$ cat src/rtl/ym3438_detune_pipe.sv
// Time-multiplexed FM operator detune: c1 samples a slot into an input latch,
// and each c2 advances a 3-stage pipeline producing the detuned phase increment.
module ym3438_detune_pipe #(
    parameter int SLOTS     = 24,
    parameter int FW        = 17,
    parameter int MAG_SHIFT = 0,
    parameter int DT_SAT    = 0,
    parameter int SW        = 5
) (
    input  logic          MCLK,
    input  logic          reset_n,
    input  logic          c1,
    input  logic          c2,
    input  logic          sync,
    input  logic [2:0]    dt,
    input  logic [4:0]    kcode,
    input  logic [FW-1:0] freq_in,
    output logic [FW-1:0] freq_out,
    output logic [4:0]    dt_mag,
    output logic          dt_neg,
    output logic [SW-1:0] slot_out
);

    typedef struct packed {
        logic [2:0]    dt;
        logic [4:0]    kcode;
        logic [FW-1:0] freq;
        logic          sync;
    } smp_t;

    typedef struct packed {
        logic [2:0]    dt;
        logic [4:0]    kcode;
        logic [FW-1:0] freq;
        logic [SW-1:0] tag;
    } s1_t;

    typedef struct packed {
        logic          neg;
        logic [4:0]    mag;
        logic [FW-1:0] freq;
        logic [SW-1:0] tag;
    } s2_t;

    function automatic logic [SW-1:0] slot_inc(input logic [SW-1:0] s);
        return (s == SW'(SLOTS - 1)) ? '0 : s + 1'b1;
    endfunction

    // c2 has priority: a c1 coinciding with c2 is dropped.
    logic cap, adv;
    assign adv = c2;
    assign cap = c1 & ~c2;

    smp_t          in_q;
    s1_t           s1_q;
    s2_t           s2_q;
    logic [SW-1:0] slot_cnt;
    logic [SW-1:0] tag_now;

    always_ff @(posedge MCLK or negedge reset_n) begin
        if (!reset_n) begin
            in_q <= '0;
        end else if (cap) begin
            in_q.dt    <= dt;
            in_q.kcode <= kcode;
            in_q.freq  <= freq_in;
            in_q.sync  <= sync;
        end
    end

    // A latched sync tags this slot as 0 and the counter carries on from 1.
    assign tag_now = in_q.sync ? '0 : slot_cnt;

    always_ff @(posedge MCLK or negedge reset_n) begin
        if (!reset_n) begin
            s1_q     <= '0;
            slot_cnt <= '0;
        end else if (adv) begin
            s1_q.dt    <= in_q.dt;
            s1_q.kcode <= in_q.kcode;
            s1_q.freq  <= in_q.freq;
            s1_q.tag   <= tag_now;
            slot_cnt   <= slot_inc(tag_now);
        end
    end

    // Stage 2: detune magnitude from DT amount and key code
    logic       amt_nz;
    logic [4:0] s5;
    logic [1:0] lo2;
    logic [3:0] sh;
    logic [2:0] idx;
    logic [3:0] m;
    logic [4:0] mag_full;
    logic [4:0] mag_c;

    always_comb begin
        amt_nz   = s1_q.dt[1] | s1_q.dt[0];
        s5       = 5'd1
                 + {1'b0, amt_nz, 1'b0, s1_q.dt[1], s1_q.dt[1] & s1_q.dt[0]}
                 + {2'b00, s1_q.kcode[4:2]};
        lo2      = (s1_q.kcode[4:2] == 3'd7) ? 2'd0 : s1_q.kcode[1:0];
        sh       = s5[4:1];
        idx      = {s5[0], lo2};
        m        = 4'd0;
        case (idx)
            3'd0: m = 4'd0;
            3'd1: m = 4'd1;
            3'd2: m = 4'd3;
            3'd3: m = 4'd4;
            3'd4: m = 4'd6;
            3'd5: m = 4'd8;
            3'd6: m = 4'd11;
            3'd7: m = 4'd13;
            default: m = 4'd0;
        endcase
        mag_full = {1'b1, m};
        mag_c    = 5'd0;
        if (amt_nz && sh >= 4'd5 && sh <= 4'd9)
            mag_c = mag_full >> (4'd9 - sh);
    end

    always_ff @(posedge MCLK or negedge reset_n) begin
        if (!reset_n) begin
            s2_q <= '0;
        end else if (adv) begin
            s2_q.neg  <= s1_q.dt[2];
            s2_q.mag  <= mag_c;
            s2_q.freq <= s1_q.freq;
            s2_q.tag  <= s1_q.tag;
        end
    end

    // Stage 3: apply scaled detune, wrapping or clamping on negative underflow
    logic [FW-1:0] d_ext;
    logic [FW-1:0] sum_w;
    logic [FW-1:0] diff_w;
    logic          under;
    logic [FW-1:0] res;

    always_comb begin
        d_ext  = {{(FW-5){1'b0}}, s2_q.mag} << MAG_SHIFT;
        sum_w  = s2_q.freq + d_ext;
        diff_w = s2_q.freq - d_ext;
        under  = s2_q.freq < d_ext;
        res    = sum_w;
        if (s2_q.neg) begin
            if ((DT_SAT != 0) && under)
                res = '0;
            else
                res = diff_w;
        end
    end

    always_ff @(posedge MCLK or negedge reset_n) begin
        if (!reset_n) begin
            freq_out <= '0;
            dt_mag   <= '0;
            dt_neg   <= 1'b0;
            slot_out <= '0;
        end else if (adv) begin
            freq_out <= res;
            dt_mag   <= s2_q.mag;
            dt_neg   <= s2_q.neg & (s2_q.mag != 5'd0);
            slot_out <= s2_q.tag;
        end
    end

endmodule

$ cat config.mk
export PLATFORM = ihp-sg13g2
export DESIGN_NAME = ym3438_detune_pipe
export DESIGN_NICKNAME = d
export VERILOG_FILES = /design/src/rtl/ym3438_detune_pipe.sv
export SDC_FILE = /design/constraint.sdc
export NUM_CORES = 1
export LEC_CHECK = 0
export BUFFER_PORTS_ARGS = -buffer_cell sg13g2_buf_1
export CELL_PAD_IN_SITES_DETAIL_PLACEMENT = 1
export CELL_PAD_IN_SITES_GLOBAL_PLACEMENT = 1
export CORE_MARGIN = 20
export CORE_UTILIZATION = 49
export DETAILED_ROUTE_END_ITERATION = 8
export GPL_ROUTABILITY_DRIVEN = 0
export PLACE_DENSITY = 0.84
export SLEW_MARGIN = 20
export SYNTH_ARGS = -nofsm -noshare
export SYNTH_HDL_FRONTEND = slang
export SYNTH_SLANG_ARGS = --single-unit
$ cat constraint.sdc
create_clock -name MCLK -period 2.2 [get_ports MCLK]
set_input_delay 0.22 -clock MCLK [delete_from_list [all_inputs] [get_ports MCLK]]
set_output_delay 0.22 -clock MCLK [all_outputs]
set_load 0.05 [all_outputs]
# Word-level counts from Yosys, hierarchy flattened
# Memory sizes are Yosys's and may differ from the RTL's.
# Cells that the tools add are included.
# classes
n_lt_le_gt_ge	2
bitwise_logic	5
n_reduce_logical	3
muxes	5
n_eq_ne	2
add_sub_neg	6
shift	1
# ops
operator	n
$add A17 B5 Y17	1
$mux W17	1
$sub A17 B5 Y17	1
$mux W5	3
$add A1 B4 Y5 const A	1
$add A5 B1 Y5 const B	1
$add A5 B3 Y5	1
$eq A5 B5 Y1 const B	1
$reduce_bool A5 Y1	1
$shr A5 B4 Y5	1
$ge A4 B3 Y1 const B	1
$le A4 B4 Y1 const B	1
$sub A4 B4 Y4 const A	1
$and A1 B1 Y1	3
$eq A3 B3 Y1 const B	1
$logic_and A1 B1 Y1	2
$mux W2	1
$not A1 Y1	1
$or A1 B1 Y1	1
# totals
memories	1
output_inout_bits	28
in_bits	30
regBits	117
word_cells	42
mem_bits_ro	32
# memory_table
name	words	width	read_ports	rd_ports_with_merged_regs	write_ports	line_no	source
(name not given)	8	4	1	0	0	106	case (idx)

# Logic depth before layout (Yosys ltp)
# Gate-level depths: netlist of the first run.
# depth
depth_word	7
ltp_mapped	13
ltp_nobuf	9

# Worst setup path before layout of the first run
# Ideal clock, no wire load.
# synth_path
path_kind	register -> register
startpoint	reg s2_q[27] in the netlist's numbering
endpoint	reg freq_out[9]
n_path_buf	4
t_required_ns	2.077
period_less_slack_ns	1.598
path_stages_with_launch	14
setup_ns	0.123
t_arrival_ns	1.474
setup_slack_ns	0.602
path_cell_list	dfrbpq_1 buf_8 nand2_1 a21oi_1 a221oi_1 buf_1 nand3_1 and4_1 o21ai_1 buf_2 buf_8 mux2_1 xnor2_1 mux2_1
# synth_between
elab_chain_cells	1
# synth_lines
element	line_no	source
start: declaration	56	s2_t s2_q;
$mux W17	147	if (s2_q.neg) begin
end signal: assignment	162	freq_out <= res;
end: declaration	18	output logic [FW-1:0] freq_out,
# Every way passes these cells.
# A chain may end at the register's enable or synchronous reset.

# Worst setup path after layout of the first run
# layout_path
startpoint	reg s2_q (netlist bit d_ext[0])
endpoint	reg freq_out[12]
# layout_between
elab_chain_cells	2
word_cells_on_any_way	3
cone_classes	2 x add/sub; 1 x mux
# layout_lines
element	line_no
$add A17 B5 Y17 or $sub A17 B5 Y17 (tied branches)	143, 144
$mux W17 *	147
# Mark *: on every way between the ends. The rest lies on a longest branch, timed or not.

==> results of run 1 <==
==> cells by family (layout without fill, tap and decap cells) <==
| group | after synthesis | count (layout) | share of synthesized area |
|---|---|---|---|
| buf+inv | 55 | 192 | 0.0418 |
| xor+xnor | 25 | 25 | 0.0353 |
| simple gates | 132 | 132 | 0.116 |
| mux | 95 | 95 | 0.168 |
| compound gates | 86 | 86 | 0.0820 |
| flops | 117 | 117 | 0.557 |
==> metrics by stage <==
step                worst slack, ns  std cells  utilization  total power, mW  hold slack, ns
finish                        0.202        647        0.611             8.30          0.0320
floorplan                     0.602        510            -             4.88           0.268
CTS                           0.103        644        0.610             8.31          0.0183
global placement              0.321        584        0.532             5.14           0.281
detailed placement            0.126        584        0.532             5.23           0.284
global route                 0.0705        647        0.611             8.60         0.00817
==> synthesized netlist by cell type (all sizes together) <==
cell / number / area share
xnor2: 19 / 0.027
mux2: 95 / 0.17
nor3: 7 / 0.0062
or2: 6 / 0.0053
nor4: 3 / 0.0042
or3: 3 / 0.0037
and2: 4 / 0.0035
nand4: 7 / 0.0074
a21o: 6 / 0.0074
buf: 34 / 0.031
a21oi: 21 / 0.019
o21ai: 49 / 0.043
nand3: 15 / 0.013
nand3b: 5 / 0.0062
nand2: 36 / 0.025
dfrbpq: 117 / 0.56
nand2b: 3 / 0.0026
nor2b: 4 / 0.0035
xor2: 6 / 0.0085
and4: 2 / 0.0028
and3: 9 / 0.011
nor2: 28 / 0.020
inv: 21 / 0.011
a221oi: 5 / 0.0071
a22oi: 5 / 0.0053
==> power by group <==
part           internal [mW]  switching, mW
Sequential              3.52          0.271
Combinational          0.596          0.874
Clock                   2.17          0.876
Total                   6.28           2.02
==> critical path, cell delays in order, from the launching register on <==
cell and delay, ns:
dfrbpq_1 0.25, buf_1 0.17, nor4_2 0.10, a21oi_2 0.19
and4_1 0.25, nand3b_1 0.13, o21ai_1 0.32, o21ai_1 0.15
o21ai_1 0.08, xor2_1 0.13, mux2_1 0.10
==> path summary, 6_finish.rpt <==
kind                                      start                        to  slack [ns]  depth (start not counted)
setup / recovery           d_ext[0]$_DFFE_PN0P_  freq_out[12]$_DFFE_PN0P_        0.20                         10
hold / removal                             sync       in_q[0]$_DFFE_PN0P_        0.03                          3
setup reg to reg           d_ext[0]$_DFFE_PN0P_  freq_out[12]$_DFFE_PN0P_        0.20                         10
hold reg to reg            in_q[20]$_DFFE_PN0P_      s1_q[24]$_DFFE_PN0P_        0.28                          2
max in group asynchronous               reset_n       s1_q[9]$_DFFE_PN0P_        1.29                          4
min in group asynchronous               reset_n       s2_q[3]$_DFFE_PN0P_        0.33                          2
==> sequential cells by signal, summed over array words and instances (netlist names) <==
signal / count
d_ext: 5
freq_out: 17
s1_q: 30
in_q: 26
slot_out: 5
dt_mag: 5
dt_neg: 1
slot_cnt: 5
s2_q: 23
==> repair_timing <==
item | CTS | global route
endpoints found under the setup margin | 0 | 7
hold buffers | 0 | 0
gates resized for setup | 0 | 0
setup buffers | 0 | 3
endpoints found under the hold margin | 0 | 0
==> area by class of cell <==
cell class	instances	area, um^2
Clock buffer	49	1500
Clock inverter	11	59.9
Fill cell	1190	7860
Inverter	21	116
Multi-Input combinational cell	338	4120
Sequential cell	117	5730
Timing Repair Buffer	111	811
==> routing by layer <==
| layer | part of all wire | vias to the layer above | routed length [um] | global-route usage |
|---|---|---|---|---|
| Metal4 | 0.022 | 0 | 452 | 0 |
| Metal2 | 0.60 | 2058 | 12300 | 0.237 |
| Metal5 | 0 | - | 0 | 0 |
| Metal3 | 0.38 | 87 | 7730 | 0.106 |
| Metal1 | - | 2148 | - | - |
==> metrics.csv, run 1 <==
stage,metric,value,unit
placed_design,portBuffers,57,
cts,cts_made_buffers,49,
synthesis,syn-cell-area,10300,um^2
cts,cts_tree,built,
cts,cts_buffer_depth,3,
cts,clock_latency,0.37,ns
cts,cts_htree_levels,5,
sta,period_minus_slack,2.00,ns
worst_setup_path,end_kind,flop,
detailed_routing,dr_total_vias,4293,
sta,relSlewSlack,0.862,
synthesis,syn_inst,510,
sta,grt_setup_unrepaired,false,
final_layout,drive_gt1_frac,0.0881,
worst_setup_path,critical_path_required,2.44,ns
final_layout,layout.nets,668,
placed_design,dpl_cell_area,10800,um^2
sta,drv_fanout,1,
grt,grt_usage,0.0819,
sta,drv_slew,0,
final_layout,layout_common_cells,"dfrbpq_1, buf_1, mux2_1",
detailed_routing,viasPerCell,6.64,
power,p_leak,524,nW
detailed_routing,drt_iter0_markers,242,
floorplanning,die_area,34200,um^2
grt,grt_pass1_vias,4436,
grt,grt_pass1_wl,31900,um
final_layout,fin_area,12300,um^2
grt,antenna_found_initial,0,
sta,post-route-period-util,0.908,
synthesis,synth_warnings,1,
worst_setup_path,crit_arrival,2.24,ns
sta,hold_viol_final,0,
synthesis,yosysSeqAreaShare,0.557,
detailed_routing,wl_per_cell,31.7,um
min_path,holdCritPathClass,in -> reg,
floorplanning,core,20200,um^2
job,drv_cap,0,
grt,overflow,0,
worst_setup_path,crit_type,reg -> reg,
status,outcome,"finished, violations left",
floorplanning,rows,37,
floorplanning,initial_core_util,0.509,
final_layout,diodes,0,
power,ir_drop,8.81,mV
worst_setup_path,cp_max_fo,8,
placed_design,dp_hpwl,14000,um
worst_setup_path,cp-start-kind,flop,
final_layout,areaGrowthSynthToFinish,20.0,%
power,p_per_area,672,nW/um^2
detailed_routing,antenna_left,0,
synthesis,ys_types,31,
synthesis,avgSynthCellArea,20.2,um^2
status,violations,max-fanout violations,
cts,cts.sinks,117,
sta,setup_tns,0,ns
synthesis,synth-seq-cells,117,
final_layout,final_common_cell,dfrbpq_1,
floorplanning,nWellTaps,0,
cts,clk_pin_slew,0.02,ns
grt,grt_max_degree,17,
sta,worst_pin_slew,0.345,ns
synthesis,synth_nets,540,
detailed_routing,dr.pass1.iters,4,
sta,clock_skew,0.0105,ns
detailed_routing,totalWireLength,20500,um
sta,clock.fmax,500,MHz
sta,finalSetupViolations,0,
cts,cts_root_buf,buf_8,
detailed_routing,drc,0,
floorplanning,io_pins,58,
floorplanning,die_w,185,um
floorplanning,die_h,185,um
No activity file was read; power rests on OpenSTA's default activity.
==> run 2, diff against run 1 <==
Settings changed: CELL_PAD_IN_SITES_DETAIL_PLACEMENT 1 to 0.
==> metrics.csv, run 2 (synthesis gave the netlist of run 1 again) <==
stage,metric,value,unit
status,outcome,"finished, violations left",
status,violations,max-fanout violations,
worst_setup_path,path_cells,"inv_2, nand2_1, a221oi_1, nand3_1, and4_1, o21ai_1, buf_1, o21ai_1, xor2_1, mux2_1",
cts,ctsHoldBuffers,0,
sta,drv_slew,0,
final_layout,diodes,0,
sta,relSlewSlack,0.850,
cts,cts_made_buffers,49,
final_layout,layout_common_cells,"dfrbpq_1, buf_1, mux2_1",
sta,drv_fanout,1,
detailed_routing,drt_iter0_markers,196,
sta,timing.hold.ws,0.0378,ns
cts,cts_resized,0,
sta,worst_pin_slew,0.376,ns
detailed_routing,drc,0,
grt,grt_pass1_wl,27900,um
min_path,holdPathStages,3,
power,p_leak,593,nW
grt,antenna_found_initial,0,
sta,clock.fmax,502,MHz
floorplanning,io_pins,58,
cts,cts_tree,built,
worst_setup_path,crit_type,reg -> reg,
cts,cts_buffer_depth,3,
worst_setup_path,cp_max_fo,8,
final_layout,utilization,0.610,
detailed_routing,metal2_length,9660,um
final_layout,largest-register,s1_q,
detailed_routing,dr.pass1.iters,5,
grt,grt_pass1_vias,4286,
sta,clock_skew,0.00821,ns
cts,clk_pin_slew,0.02,ns
final_layout,largest_register_ffs,30,
detailed_routing,metal3WireLength,7170,um
sta,grt_setup_unrepaired,false,
detailed_routing,totalWireLength,17100,um
cts,cts_htree_levels,5,
floorplanning,core,20200,um^2
worst_setup_path,cpMaxStageDelayCell,o21ai_1,
floorplanning,die_area,34200,um^2
power,p_per_area,663,nW/um^2
sta,hold_viol_final,0,
floorplanning,die_h,185,um
floorplanning,rows,37,
final_layout,areaGrowthSynthToFinish,19.8,%
cts,postCtsSetupBuffers,0,
worst_setup_path,ff2ff_path_depth,10,
floorplanning,initial_core_util,0.509,
detailed_routing,antenna_left,0,
sta,period_minus_slack,1.99,ns
detailed_routing,viasPerCell,6.24,
grt,grt_max_degree,17,
floorplanning,nWellTaps,0,
worst_setup_path,cpPeakStageDelay,0.32,ns
detailed_routing,wl_per_cell,26.6,um
cts,cts.sinks,117,
sta,post-route-period-util,0.906,
grt,grt_usage,0.0702,
detailed_routing,dr_total_vias,4021,
worst_setup_path,cp-start-kind,flop,
final_layout,reg.largest.list,"s1_q x30, in_q x26, s2_q x23",
job,drv_cap,0,
cts,clock_latency,0.36,ns
worst_setup_path,crit_arrival,2.23,ns
worst_setup_path,critical_path_required,2.44,ns
floorplanning,die_w,185,um
worst_setup_path,end_kind,flop,
sta,finalSetupViolations,0,
grt,overflow,0,
placed_design,portBuffers,57,
power,ir_drop,5.07,mV
final_layout,layout.nets,665,
min_path,holdCritPathClass,in -> reg,
placed_design,dp_hpwl,12600,um
cts,cts_root_buf,buf_8,
worst_setup_path,path_common_cell,o21ai_1,
final_layout,final_common_cell,dfrbpq_1,
sta,setup_tns,0,ns
final_layout,drive_gt1_frac,0.0885,
detailed_routing,wl_metal4,248,um
-- run 2: cell types whose count changed in the layout (fill, tap and decap cells not counted) --
cell | before | now
buf_1 | 108 | 105
-- run 2: worst paths after layout --
check | startpoint | end | slack (ns)
setup / recovery | s2_q[27]$_DFFE_PN0P_ | freq_out[12]$_DFFE_PN0P_ | 0.21
max in group asynchronous | reset_n | in_q[4]$_DFFE_PN0P_ | 1.31
hold / removal | sync | in_q[0]$_DFFE_PN0P_ | 0.04
setup reg to reg | s2_q[27]$_DFFE_PN0P_ | freq_out[12]$_DFFE_PN0P_ | 0.21
min in group asynchronous | reset_n | slot_out[3]$_DFFE_PN0P_ | 0.32
hold reg to reg | in_q[24]$_DFFE_PN0P_ | s1_q[28]$_DFFE_PN0P_ | 0.29
-- run 2: area by class of cell --
type	count	area, um^2
repair buffers	108	789
inverters	21	116
fillers	967	7890
multi-input cells	338	4120
clock buffers	49	1500
clock inverters	11	59.9
flip-flops and latches	117	5730
-- run 2: layer usage --
| metal | vias to the layer above | share of wire | GRT usage |
|---|---|---|---|
| Metal1 | 2137 | - | - |
| Metal2 | 1819 | 0.56 | 0.182 |
| Metal3 | 63 | 0.42 | 0.107 |
| Metal4 | 2 | 0.015 | 0.000664 |
| Metal5 | - | 0.0011 | 0 |
-- run 2: per-stage QoR --
stage | worst slack (ns) | power, mW | area (um^2) | std cells
floorplan | 0.602 | 4.88 | 10300 | 510
CTS | 0.221 | 8.22 | 12300 | 644
global placement | 0.321 | 5.14 | 10800 | 584
finish | 0.207 | 8.17 | 12300 | 644
detailed placement | 0.250 | 5.19 | 10800 | 584
global route | 0.00989 | 8.49 | 12300 | 644
-- run 2: power by group --
group          internal [mW]  switching (mW)  total, mW
logic                  0.585           0.814       1.40
clock network           2.16           0.842       3.01
registers               3.52           0.252       3.77
total                   6.27            1.91       8.17
-- run 2: worst max-delay path, delay by kind of cell, from the launching register on --
kind	cells	cell delay, ns
compound gates	3	0.71
xor+xnor	1	0.11
buf+inv	2	0.34
flops	1	0.24
mux	1	0.12
simple gates	3	0.36
==> run 3, diff against run 2 <==
Settings changed: CORE_UTILIZATION 49 to 50, CTS_BUF_LIST set to sg13g2_buf_4 sg13g2_buf_8, PLACE_DENSITY 0.84 to 0.85.
==> metrics.csv, run 3 (synthesis gave the netlist of run 1 again) <==
stage,metric,value,unit
sta,hold_viol_final,0,
floorplanning,die_h,183,um
final_layout,final_common_cell,dfrbpq_1,
sta,drv_fanout,1,
placed_design,dp_hpwl,12400,um
status,outcome,"finished, violations left",
cts,clk_pin_slew,0.02,ns
detailed_routing,wl_metal4,373,um
worst_setup_path,cp-start-kind,flop,
final_layout,areaGrowthSynthToFinish,16.4,%
sta,clock.fmax,501,MHz
cts,cts_made_buffers,49,
detailed_routing,metal2_length,9150,um
cts,cts.sinks,117,
final_layout,layout.nets,665,
placed_design,preCtsSetupSlack,0.229,ns
detailed_routing,top_layer_used,Metal5,
sta,setup_tns,0,ns
final_layout,fin_cells,644,
detailed_routing,dr_total_vias,4041,
min_path,holdCritPathClass,in -> reg,
sta,finalSetupViolations,0,
detailed_routing,dr.pass1.iters,4,
cts,cts_htree_levels,5,
cts,cts_buffer_depth,3,
floorplanning,core,20000,um^2
sta,post-route-period-util,0.907,
final_layout,diodes,0,
cts,postCtsSetupBuffers,0,
floorplanning,initial_core_util,0.514,
grt,grt_max_degree,17,
job,drv_cap,0,
detailed_routing,drc,0,
power,ir_drop,8.89,mV
detailed_routing,wl_per_cell,25.9,um
cts,clock_latency,0.30,ns
worst_setup_path,crit_type,reg -> reg,
detailed_routing,metal3WireLength,7140,um
detailed_routing,viasPerCell,6.27,
final_layout,fin_area,12000,um^2
sta,worst_pin_slew,0.395,ns
cts,cts_root_buf,buf_8,
worst_setup_path,cp_max_fo,8,
cts,cts_resized,0,
power,p_per_area,629,nW/um^2
status,violations,max-fanout violations,
final_layout,reg.largest.list,"s1_q x30, in_q x26, s2_q x23",
grt,antenna_found_initial,0,
detailed_routing,drt_iter0_markers,232,
sta,relSlewSlack,0.842,
final_layout,largest_register_ffs,30,
floorplanning,nWellTaps,0,
final_layout,drive_gt1_frac,0.0870,
grt,grt_pass1_wl,26700,um
sta,fin_ws,0.205,ns
floorplanning,die_w,183,um
detailed_routing,totalWireLength,16700,um
final_layout,layout_common_cells,"dfrbpq_1, buf_1, mux2_1",
worst_setup_path,crit_arrival,2.17,ns
detailed_routing,antenna_left,0,
grt,grt_pass1_vias,4159,
sta,clock_skew,0.00690,ns
floorplanning,rows,37,
cts,cts_tree,built,
worst_setup_path,end_kind,flop,
grt,overflow,0,
power,p_leak,587,nW
placed_design,placedCellCount,584,
placed_design,dpl_cell_area,10800,um^2
cts,ctsHoldBuffers,0,
final_layout,largest-register,s1_q,
grt,grt_usage,0.0683,
sta,period_minus_slack,2.00,ns
placed_design,portBuffers,57,
floorplanning,io_pins,58,
sta,grt_setup_unrepaired,false,
sta,drv_slew,0,
worst_setup_path,critical_path_required,2.37,ns
floorplanning,die_area,33600,um^2
==> run 3: changes by cell type in the layout (fill, tap and decap cells not counted) <==
cell	previous run	this run
buf_1	105	106
buf_2	3	2
buf_8	33	49
buf_16	16	0
==> run 3: through the flow <==
stage | total power, mW | hold WS (ns) | utilization
2_1_floorplan | 4.88 | 0.268 | -
3_3_place_gp | 5.13 | 0.279 | 0.538
3_5_place_dp | 5.18 | 0.277 | 0.538
4_1_cts | 7.57 | 0.0692 | 0.598
5_1_grt | 7.83 | 0.0805 | 0.598
6_report | 7.53 | 0.0892 | 0.598
==> run 3: final cells by class <==
type | instances | area [um^2]
Fill cell | 1002 | 8030
Sequential cell | 117 | 5730
Multi-Input combinational cell | 338 | 4120
Clock buffer | 49 | 1160
Timing Repair Buffer | 108 | 787
Inverter | 21 | 116
Clock inverter | 11 | 59.9
==> run 3: final timing paths <==
kind	start	end	slack, ns	depth (start not counted)
hold reg to reg	in_q[24]$_DFFE_PN0P_	s1_q[28]$_DFFE_PN0P_	0.28	2
setup reg to reg	s2_q[27]$_DFFE_PN0P_	freq_out[10]$_DFFE_PN0P_	0.20	10
min in group asynchronous	reset_n	s1_q[16]$_DFFE_PN0P_	0.36	2
setup / recovery	s2_q[27]$_DFFE_PN0P_	freq_out[10]$_DFFE_PN0P_	0.20	10
hold / removal	sync	in_q[0]$_DFFE_PN0P_	0.09	3
max in group asynchronous	reset_n	in_q[18]$_DFFE_PN0P_	1.41	4
==> run 3: report_power, final <==
group	total, mW	switching, mW	internal, mW
sequential	3.77	0.250	3.52
combinational	1.38	0.801	0.581
clock	2.38	0.740	1.64
==> run 3: per-layer routing <==
layer	GRT usage	vias to the layer above
Metal1	-	2143
Metal3	0.107	80
Metal5	0	-
Metal2	0.174	1816
Metal4	0.000269	2
==> run 3: critical path: stages (launching register included) <==
cell and delay, ns:
dfrbpq_1 0.24, inv_2 0.09, nand2_1 0.09, a221oi_1 0.26, nand3_1 0.13, and4_1 0.13, o21ai_1 0.33, buf_1 0.26
o21ai_1 0.12, xnor2_1 0.11, mux2_1 0.12
